<file path="src/rtl/tinyalu_arbiter.sv">
// tinyalu_arbiter: round-robin sharing of one tinyalu among NUM_REQ requesters; TINYALU_ARB_STATS_EN adds stat counters
module tinyalu_arbiter #(
  parameter int NUM_REQ = 4,
  parameter int TIMEOUT_CYCLES = 15
) (
  input  logic                 clk_i,
  input  logic                 reset_i,
  input  logic [NUM_REQ-1:0]   req_valid,
  output logic [NUM_REQ-1:0]   req_ready,
  input  logic [8*NUM_REQ-1:0] req_a,
  input  logic [8*NUM_REQ-1:0] req_b,
  input  logic [3*NUM_REQ-1:0] req_op,
  output logic [NUM_REQ-1:0]   rsp_valid,
  output logic [15:0]          rsp_result,
  output logic                 rsp_err,
  output logic [7:0]           alu_a,
  output logic [7:0]           alu_b,
  output logic [2:0]           alu_op,
  output logic                 alu_start,
  output logic                 alu_reset_n,
  input  logic                 alu_done,
  input  logic [15:0]          alu_result
`ifdef TINYALU_ARB_STATS_EN
  ,
  output logic [31:0]          stat_ops,
  output logic [31:0]          stat_busy,
  output logic [7:0]           stat_timeouts
`endif
);
  localparam int PW = NUM_REQ > 1 ? $clog2(NUM_REQ) : 1;
  typedef enum logic [1:0] {S_IDLE, S_BUSY, S_RESP} state_t;
  state_t r_state, w_next;
  logic [PW-1:0] r_ptr, r_owner, w_win;
  logic [7:0] r_a, r_b, r_cnt;
  logic [2:0] r_op, w_op;
  logic [15:0] r_result;
  logic r_err, w_any, w_accept, w_nop, w_tmo;
  int w_idx;
  always_comb begin
    w_win = r_ptr;
    w_any = 1'b0;
    w_idx = 0;
    for (int k = NUM_REQ - 1; k >= 0; k--) begin
      w_idx = int'(r_ptr) + k;
      w_idx = w_idx >= NUM_REQ ? w_idx - NUM_REQ : w_idx;
      if (req_valid[w_idx]) begin
        w_win = PW'(w_idx);
        w_any = 1'b1;
      end
    end
    w_op = req_op[3*int'(w_win) +: 3];
    w_nop = w_op == 3'b000;
    w_accept = r_state == S_IDLE && w_any;
    w_tmo = r_cnt == 8'(TIMEOUT_CYCLES - 1);
    w_next = r_state == S_IDLE ? (w_any ? (w_nop ? S_RESP : S_BUSY) : S_IDLE) :
             r_state == S_BUSY ? ((alu_done || w_tmo) ? S_RESP : S_BUSY) : S_IDLE;
  end
  always_ff @(posedge clk_i) begin
    if (reset_i) begin
      r_state  <= S_IDLE;
      r_ptr    <= '0;
      r_owner  <= '0;
      r_a      <= '0;
      r_b      <= '0;
      r_op     <= '0;
      r_cnt    <= '0;
      r_result <= '0;
      r_err    <= 1'b0;
    end else begin
      r_state <= w_next;
      if (w_accept) begin
        r_a     <= req_a[8*int'(w_win) +: 8];
        r_b     <= req_b[8*int'(w_win) +: 8];
        r_op    <= w_op;
        r_owner <= w_win;
        r_ptr   <= w_win == PW'(NUM_REQ - 1) ? '0 : w_win + 1'b1;
        if (w_nop) begin
          r_result <= '0;
          r_err    <= 1'b0;
        end
      end
      if (r_state == S_BUSY) begin
        r_cnt <= r_cnt + 8'd1;
        if (alu_done) begin
          r_result <= alu_result;
          r_err    <= 1'b0;
        end else if (w_tmo) begin
          r_result <= 16'hFFFF;
          r_err    <= 1'b1;
        end
      end
      if (r_state == S_RESP) r_cnt <= '0;
    end
  end
  assign req_ready   = w_accept ? NUM_REQ'(1) << w_win : '0;
  assign rsp_valid   = r_state == S_RESP ? NUM_REQ'(1) << r_owner : '0;
  assign rsp_result  = r_result;
  assign rsp_err     = r_err;
  assign alu_a       = r_a;
  assign alu_b       = r_b;
  assign alu_op      = r_op;
  assign alu_start   = r_state == S_BUSY;
  assign alu_reset_n = ~reset_i;
`ifdef TINYALU_ARB_STATS_EN
  logic [31:0] r_ops, r_busy;
  logic [7:0] r_tmos;
  always_ff @(posedge clk_i) begin
    if (reset_i) begin
      r_ops  <= '0;
      r_busy <= '0;
      r_tmos <= '0;
    end else if (r_state == S_BUSY) begin
      r_busy <= r_busy + 32'd1;
      if (w_next == S_RESP) r_ops <= r_ops + 32'd1;
      if (!alu_done && w_tmo && r_tmos != 8'hFF) r_tmos <= r_tmos + 8'd1;
    end
  end
  assign stat_ops      = r_ops;
  assign stat_busy     = r_busy;
  assign stat_timeouts = r_tmos;
`endif
endmodule

</file>
<file path="config.mk">
export PLATFORM = ihp-sg13g2
export DESIGN_NAME = tinyalu_arbiter
export DESIGN_NICKNAME = d
export VERILOG_FILES = /design/src/rtl/tinyalu_arbiter.sv
export SDC_FILE = /design/constraint.sdc
export NUM_CORES = 1
export LEC_CHECK = 0
export ABC_AREA = 0
export BUFFER_PORTS_ARGS = -buffer_cell sg13g2_buf_2
export CAP_MARGIN = 20
export CORE_ASPECT_RATIO = 0.9
export CORE_UTILIZATION = 52
export CTS_CLUSTER_SIZE = 5
export DETAILED_ROUTE_END_ITERATION = 6
export PLACE_DENSITY = 0.87
export SETUP_SLACK_MARGIN = 0.3
export SLEW_MARGIN = 0
export SYNTH_ARGS = -nofsm -noshare
export SYNTH_HDL_FRONTEND = slang
export SYNTH_SLANG_ARGS = --single-unit
</file>
<file path="constraint.sdc">
create_clock -name clk_i -period 2.9 [get_ports clk_i]
set_clock_uncertainty 0.15 [all_clocks]
set_input_delay 0.58 -clock clk_i [delete_from_list [all_inputs] [get_ports clk_i]]
set_output_delay 0.58 -clock clk_i [all_outputs]
set_load 0.02 [all_outputs]
</file>
==> metrics.yaml, run 1 <==
drv_fanout: 0
tns_ns: 0
fin_nets: 590
drc_errors: 0
gp_congestion: 0.607
swShare: 0.289
core-area_um2: 9450
path_delay_family: "simple AND/OR/NAND/NOR gates"
setup_viol: 0
start_util: 0.542
fin_cells: 495
critPathCaptureType: "output port"
ir_worst_vdd_uv: 3620
dp_slack_ns: 0.501
num_tap_cells: 0
period_minus_slack_ns: 2.37
die_area_um2: 18000
cp-startpoint: "req_valid[2]"
fp.dieW_um: 140
grt_pass1_vias: 2879
slowest_delay_ns: 0.27
synthesis.area_um2: 5120
clock_sinks: 50
synth_top_area_cell: "dfrbpq_1"
cts_root_buffer: "buf_4"
cts_made_buffers: 9
synth_cells: 282
cp_slowest_cell: "nand3_1"
grt_pass1_wl_um: 19100
ys.flop_type: "dfrbpq_1"
final_cell_mix: "buf_2 (144), dfrbpq_1 (50), tiehi (50), nand2_1 (43), nor2_1 (35)"
yosys.area.top_type_share: 0.478
p_int_w: 0.00170
track_usage: 0.0977
combPwrFrac: 0.378
critPathLaunchType: "input pin"
n_antenna_cell: 0
critPathKind: "in -> out"
htreeDepth: 3
routed-wl-metal4_um: 391
p_clk_frac: 0.115
dp_hpwl_um: 10800
cts_tree: "built"
p_switching_w: 0.000692
finalHoldViolCount: 0
rrSetupSlack_ns: 0.95
max_cap_violations: 0
ys_types: 31
cts-resized-gates: 0
placed_cells: 480
drive_gt1_frac: 0.335
overflow: 0
syn_to_final_growth_pct: 35.7
rows: 24
rsz0062_at_grt: "false"
seq_power_share: 0.507
leakage_nw: 200
route.metal3.wl_um: 6100
drv_slew: 0
synth_area_leaders: "dfrbpq_1 (48%), mux4_1 (14%), nand2_1 (6.1%)"
period_share: 0.817
dpl_cell_area_um2: 6790
cp_cell_sequence: "buf_2, or2_1, a22oi_1, nand3_1, buf_1, nor3_1, buf_2"
grt_max_degree: 9
postCtsHoldBufs: 0
power_density_nw_per_um2: 345
clock_latency_ns: 0.24
wl_um: 12800
status: "finished clean"
die_height_um: 129
fmax_mhz: 422
worst_slack_ns: 0.532
clock_path_buffers: 2
critPathBufInv: 3
cts_setup_buffers: 0
ys_seq_elements: 50
worst_pin_slew_ns: 0.317
required_ns: 2.17
antenna_found_initial: 0
synth_warnings: 1
crit_top_cell: "buf_2"
crit_fanout: 7
vias: 2695
first_pass_iters: 4
crit_arrival_ns: 1.64
yosysSeqAreaShare: 0.478
ioPinCount: 145
wl_per_cell_um: 25.8
syn_area_per_cell_um2: 18.2
regToRegStartpoint: "r_ptr[1]"
stdcell_area_um2: 6950
dr.first_iter.drc_count: 242
vias_per_cell: 5.44
wl_metal2_um: 6280
total_power_w: 0.00239
final_common_cell: "buf_2"
clkSlewWorstSetupHoldPaths_ns: 0.05
min-delay-start: "rsp_err"
port_buffers: 144
slew_headroom: 0.873
drtAntennaViolNets: 0
worstHoldPathType: "reg -> reg"
-- metrics by stage --
stage	hold slack, ns	util
2_1_floorplan	0.149	-
3_3_place_gp	0.134	0.718
3_5_place_dp	0.141	0.718
4_1_cts	0.155	0.735
5_1_grt	0.169	0.735
6_report	0.149	0.735
-- cells in the mapped netlist, types with 2 or more instances --
master,instances
mux4_1,19
nand2_1,43
buf_4,2
dfrbpq_1,50
inv_1,6
o21ai_1,20
buf_1,15
nand3_1,5
and3_1,2
nor4_1,2
nor2b_1,5
xnor2_1,4
xor2_1,5
nor2b_2,2
or2_1,2
nor2_1,35
nor3_1,16
nand2b_1,2
a21oi_1,23
or4_1,2
and2_1,2
nor3_2,10
or3_1,2
-- kinds of logic after synthesis --
group	Yosys count	synth area share
mux	19	0.141
other cells	1	0.00142
flops	50	0.478
simple gates	133	0.233
compound gates	45	0.0808
buf+inv	25	0.0397
xor+xnor	9	0.0255
-- flip-flops by register name, indices dropped and copies added, names as in the netlist --
| name | cells |
|---|---|
| rsp_err | 1 |
| r_ptr | 2 |
| r_state | 2 |
| rsp_result | 16 |
| alu_op | 3 |
| alu_b | 8 |
| r_cnt | 8 |
| alu_a | 8 |
| r_owner | 2 |
-- power by group through the flow --
stage	Clock, W	Combinational, W	Sequential (W)
2_1_floorplan	0	0.000576	0.00128
3_3_place_gp	0	0.000877	0.00122
3_5_place_dp	0	0.000903	0.00123
4_1_cts	0.000284	0.000906	0.00121
5_1_grt	0.000310	0.000980	0.00123
6_report	0.000275	0.000906	0.00121
-- area by class of cell --
class,count,area [um^2]
Tie cell,50,363
Clock buffer,9,131
Fill cell,434,2500
Inverter,6,32.7
Sequential cell,50,2450
Clock inverter,6,32.7
Timing Repair Buffer,168,1480
Multi-Input combinational cell,206,2460
-- layer usage --
metal,up-vias,GRT usage,share of wire
Metal1,1418,-,-
Metal2,1202,0.240,0.49
Metal3,75,0.159,0.48
Metal4,0,0.00405,0.031
Metal5,-,0,0
-- worst paths after layout --
path	endpoint	depth (start not counted)
worst max-delay path	req_ready[1]	7
worst min-delay path	rsp_err	2
worst max register to register	rsp_result[5]	7
worst min register to register	rsp_err	2
-- worst min-delay path: stages, from the launching register on --
cell and delay [ns]:
dfrbpq_1 0.18, a21oi_1 0.05, nor4_1 0.04
(Power assumes the default switching activity.)
==> inputs of run 2 (changes only) <==
Settings changed: CORE_UTILIZATION 52 to 49, PLACE_DENSITY 0.87 to 0.83.
Clock period 2.9 ns to 2.2 ns, I/O delays scaled along.
==> metrics.yaml, run 2 (synthesis gave the netlist of run 1 again) <==
power_density_nw_per_um2: 455  # was 345 nW/um^2
htreeDepth: 3  # unchanged
worst_pin_slew_ns: 0.305  # was 0.317 ns
period_minus_slack_ns: 1.85
vias: 2671  # was 2695
routed-wl-metal4_um: 276  # was 391 um
clock_path_buffers: 2  # unchanged
fin_nets: 597  # was 590
rsz0062_at_grt: "false"  # unchanged
finalHoldViolCount: 0  # unchanged
die_height_um: 132  # was 129 um
slew_headroom: 0.878  # was 0.873
crit_arrival_ns: 1.26  # was 1.64 ns
critPathCaptureType: "output port"  # unchanged
max_cap_violations: 0  # unchanged
drtAntennaViolNets: 0  # unchanged
gp_congestion: 0.658  # was 0.607
track_usage: 0.0932  # was 0.0977
wl_metal2_um: 6350  # was 6280 um
port_buffers: 144  # unchanged
setup_viol: 0  # unchanged
drc_errors: 0  # unchanged
ir_worst_vdd_uv: 4440  # was 3620 uV
final_cell_mix: "buf_2 (146), tiehi (50), dfrbpq_1 (48), nand2_1 (42), nor2_1 (35)"  # was buf_2 (144), dfrbpq_1 (50), tiehi (50), nand2_1 (43), nor2_1 (35)
total_power_w: 0.00322  # was 0.00239 W
grt_pass1_wl_um: 19600  # was 19100 um
drive_gt1_frac: 0.353  # was 0.335
core-area_um2: 10100  # was 9450 um^2
overflow: 0  # unchanged
drv_slew: 0  # unchanged
postCtsHoldBufs: 0  # unchanged
clock_sinks: 50  # unchanged
final_common_cell: "buf_2"  # unchanged
num_tap_cells: 0  # unchanged
first_pass_iters: 4  # unchanged
vias_per_cell: 5.32  # was 5.44
dr.first_iter.drc_count: 158  # was 242
clkSlewWorstSetupHoldPaths_ns: 0.05  # about the same
rows: 25  # was 24
wl_um: 12800  # about the same
ioPinCount: 145  # unchanged
fp.dieW_um: 143  # was 140 um
worstHoldPathType: "reg -> reg"  # unchanged
fmax_mhz: 540
start_util: 0.506  # was 0.542
cts_tree: "built"  # unchanged
routed.top_layer: "Metal4"  # unchanged
wl_per_cell_um: 25.6  # was 25.8 um
critPathKind: "in -> out"  # unchanged
syn_to_final_growth_pct: 38.1  # was 35.7%
drv_fanout: 0  # unchanged
route.metal3.wl_um: 6210  # was 6100 um
dp_hpwl_um: 10700  # was 10800 um
period_share: 0.842
largest_register_ffs: 16  # unchanged
grt_max_degree: 9  # unchanged
n_antenna_cell: 0  # unchanged
leakage_nw: 232  # was 200 nW
grt_pass1_vias: 2892  # was 2879
cts_made_buffers: 9  # unchanged
required_ns: 1.61  # was 2.17 ns
cts_root_buffer: "buf_4"  # unchanged
critPathLaunchType: "input pin"  # unchanged
tns_ns: 0  # unchanged
crit_fanout: 8  # was 7
clock_latency_ns: 0.23  # was 0.24 ns
antenna_found_initial: 0  # unchanged
die_area_um2: 18800  # was 18000 um^2
status: "finished clean"  # unchanged
run 2: cell count changes in the layout (fill, tap and decap cells not counted), sizes merged:
cell	before	now
buf	177	184
run 2: through the flow:
| step | hold WS, ns | util | worst slack [ns] | instances | area (um^2) |
|---|---|---|---|---|---|
| final | 0.151 | 0.699 | 0.347 | 502 | 7070 |
| after global routing | 0.176 | 0.699 | 0.288 | 502 | 7070 |
| after CTS | 0.157 | 0.696 | 0.329 | 501 | 7040 |
| after detailed placement | 0.142 | 0.678 | 0.164 | 485 | 6850 |
| after global placement | 0.136 | 0.678 | 0.237 | 485 | 6850 |
| after floorplan | 0.149 | - | 0.306 | 331 | 5490 |
run 2: final cells by class:
class | instances | area, um^2
multi-input combinational | 206 | 2470
tie | 50 | 363
clock buffer | 9 | 131
timing repair buffer | 175 | 1590
inverter | 6 | 32.7
sequential | 50 | 2450
clock inverter | 6 | 32.7
fill | 490 | 3040
run 2: timing repair:
item	in CTS	in global routing
pin swaps	1	1
gates cloned	0	0
setup buffers	1	1
endpoints found under the setup margin	3	3
resized for setup	2	6
run 2: path summary, 6_finish.rpt:
check                    start  cells after the start  slack (ns)            end
setup / recovery  req_valid[2]                      8        0.35   req_ready[1]
hold / removal        alu_b[6]                      2        0.15       alu_b[6]
setup reg to reg      r_ptr[1]                      8        0.49  rsp_result[3]
hold reg to reg       alu_b[6]                      2        0.15       alu_b[6]
run 2: worst max-delay path: stages:
cell and delay (ns):
buf_2 0.07, nor2b_2 0.09, o21ai_1 0.12, nand3_1 0.11
buf_4 0.10, buf_8 0.09, nor3_1 0.10, buf_2 0.13
run 2: routing by layer:
metal / up-vias / track usage
Metal5: - / 0
Metal4: 0 / 0.00169
Metal3: 53 / 0.159
Metal2: 1184 / 0.218
Metal1: 1434 / -
run 2: power breakdown:
group          total [W]  switching (W)  internal, W
sequential       0.00160      0.0000880      0.00151
combinational    0.00125       0.000629     0.000620
clock           0.000369       0.000210     0.000159
total            0.00322       0.000927      0.00229
==> inputs of run 3 (changes only) <==
Settings changed: CORE_UTILIZATION 49 to 44, PLACE_DENSITY 0.83 to 0.78.
Clock period 2.2 ns to 1.67 ns, I/O delays scaled along.
==> metrics.yaml, run 3 (synthesis gave the netlist of run 1 again) <==
num_tap_cells: 0  # unchanged
ir_worst_vdd_uv: 10800  # was 4440 uV
gp_congestion: 0.636  # was 0.658
tns_ns: -1.26  # was 0 ns
whs_ns: 0.155  # was 0.151 ns
reg2regPathDepth: 10  # was 8
max_cap_violations: 0  # unchanged
die_area_um2: 20400  # was 18800 um^2
dpl_cell_area_um2: 7080  # was 6850 um^2
grt_pass1_wl_um: 22600  # was 19600 um
p_switching_w: 0.00154  # was 0.000927 W
cts_root_buffer: "buf_4"  # unchanged
largest_register_ffs: 16  # unchanged
rows: 26  # was 25
wl_um: 15600  # was 12800 um
critPathKind: "in -> out"  # unchanged
drive_gt1_frac: 0.475  # was 0.353
period_share: 1.06
cp-startpoint: "req_valid[2]"  # unchanged
worst_slack_ns: -0.0958  # was 0.347 ns
clock_latency_ns: 0.24  # was 0.23 ns
clkSlewWorstSetupHoldPaths_ns: 0.05  # about the same
rrSetupSlack_ns: -0.06  # was 0.49 ns
dr.first_iter.drc_count: 215  # was 158
cp_cell_sequence: "buf_2, nor2b_2, o21ai_1, buf_1, nand3_1, buf_1, buf_2, nand2_2, nor2_2, buf_8"  # was buf_2, nor2b_2, o21ai_1, nand3_1, buf_4, buf_8, nor3_1, buf_2
vias: 3051  # was 2671
cp_slowest_cell: "o21ai_1"  # was buf_2
crit_fanout: 4  # was 8
fin_util: 0.755  # was 0.699
p_int_w: 0.00368  # was 0.00229 W
status: "finished, violations left"  # was finished clean
fp.dieW_um: 149  # was 143 um
seq_power_share: 0.407  # was 0.497
grt_max_degree: 9  # unchanged
track_usage: 0.0987  # was 0.0932
routed-wl-metal4_um: 507  # was 276 um
drv_slew: 0  # unchanged
worst_pin_slew_ns: 0.245  # was 0.305 ns
power_density_nw_per_um2: 621  # was 455 nW/um^2
required_ns: 1.19  # was 1.61 ns
path_delay_family: "buffers and inverters"  # unchanged
clock_sinks: 50  # unchanged
overflow: 0  # unchanged
worstHoldPathType: "reg -> reg"  # unchanged
drc_errors: 0  # unchanged
total_power_w: 0.00522  # was 0.00322 W
ioPinCount: 145  # unchanged
cts_tree: "built"  # unchanged
slew_headroom: 0.902  # was 0.878
violations: "setup timing"
route.metal3.wl_um: 7130  # was 6210 um
cts_made_buffers: 9  # unchanged
cp_num_cells: 10  # was 8
final_common_cell: "buf_2"  # unchanged
grt_pass1_vias: 3202  # was 2892
vias_per_cell: 5.39  # was 5.32
wl_metal2_um: 7930  # was 6350 um
stdcell_area_um2: 8410  # was 7070 um^2
postCtsHoldBufs: 0  # unchanged
htreeDepth: 3  # unchanged
swShare: 0.294  # was 0.288
crit_arrival_ns: 1.28  # was 1.26 ns
n_antenna_cell: 0  # unchanged
critPathCaptureType: "output port"  # unchanged
dp_hpwl_um: 11300  # was 10700 um
drv_fanout: 0  # unchanged
p_clk_frac: 0.091  # was 0.115
r2r-end: "rsp_err"  # was rsp_result[3]
wl_per_cell_um: 27.5  # was 25.6 um
slowest_delay_ns: 0.13  # about the same
leakage_nw: 247  # was 232 nW
final_cell_mix: "buf_2 (155), buf_1 (54), tiehi (50), dfrbpq_1 (46), nor2_1 (29)"  # was buf_2 (146), tiehi (50), dfrbpq_1 (48), nand2_1 (42), nor2_1 (35)
clock_path_buffers: 2  # unchanged
finalHoldViolCount: 0  # unchanged
critPathLaunchType: "input pin"  # unchanged
antenna_found_initial: 0  # unchanged
port_buffers: 144  # unchanged
regToRegStartpoint: "r_ptr[1]"  # unchanged
setup_viol: 23  # was 0
syn_to_final_growth_pct: 64.2  # was 38.1%
fmax_mhz: 566
fin_nets: 661  # was 597
critical_path.endpoint: "req_ready[3]"  # was req_ready[1]
drtAntennaViolNets: 0  # unchanged
start_util: 0.460  # was 0.506
die_height_um: 137  # was 132 um
combPwrFrac: 0.502  # was 0.388
period_minus_slack_ns: 1.77
rsz0062_at_grt: "true"  # was false
core-area_um2: 11100  # was 10100 um^2
critPathBufInv: 5  # was 4
first_pass_iters: 4  # unchanged
[run 3: power by group through the flow]
stage / registers (W) / logic [W] / clock network, W
after floorplan: 0.00222 / 0.00111 / 0
after global placement: 0.00212 / 0.00165 / 0
after detailed placement: 0.00214 / 0.00170 / 0
after CTS: 0.00212 / 0.00219 / 0.000489
after global routing: 0.00215 / 0.00276 / 0.000551
final: 0.00212 / 0.00262 / 0.000476
[run 3: worst min path at each step]
| stage | slack (ns) | depth (start not counted) | start | endpoint |
|---|---|---|---|---|
| 2_1_floorplan | 0.15 | 2 | r_owner[1] | r_owner[1] |
| 3_3_place_gp | 0.14 | 2 | alu_a[4] | alu_a[4] |
| 3_5_place_dp | 0.14 | 2 | rsp_err | rsp_err |
| 4_1_cts | 0.14 | 2 | reset_i | alu_op[2] |
| 5_1_grt | 0.15 | 2 | reset_i | alu_op[2] |
| 6_report | 0.16 | 2 | alu_a[0] | alu_a[0] |
[run 3: routing by layer]
metal / up-vias / global-route usage / part of all wire
Metal1: 1560 / - / -
Metal2: 1388 / 0.236 / 0.51
Metal3: 101 / 0.164 / 0.46
Metal4: 2 / 0.00153 / 0.033
Metal5: - / 0 / 0.00071
[run 3: metrics by stage]
stage,setup WS [ns],instances
final,-0.0958,566
after detailed placement,-0.184,508
after CTS,-0.0374,551
after global routing,-0.185,566
after global placement,-0.137,508
after floorplan,-0.117,331
[run 3: what timing repair did]
action / in CTS / in global routing
resized for setup: 74 / 52
pin swaps: 18 / 40
setup buffers: 28 / 15
setup endpoints to repair: 48 / 59
[run 3: worst register-to-register path: cells and delay by family, from the launching register on]
| family | cells | stage delay, ns |
|---|---|---|
| buf+inv | 4 | 0.44 |
| mux | 1 | 0.24 |
| compound gates | 1 | 0.13 |
| simple gates | 4 | 0.42 |
| flops | 1 | 0.22 |
[run 3: layout make-up]
type | count | area (um^2)
Tie cell | 50 | 363
Fill cell | 446 | 2730
Clock inverter | 6 | 32.7
Timing Repair Buffer | 239 | 2630
Clock buffer | 9 | 131
Inverter | 6 | 32.7
Multi-Input combinational cell | 206 | 2760
Sequential cell | 50 | 2460
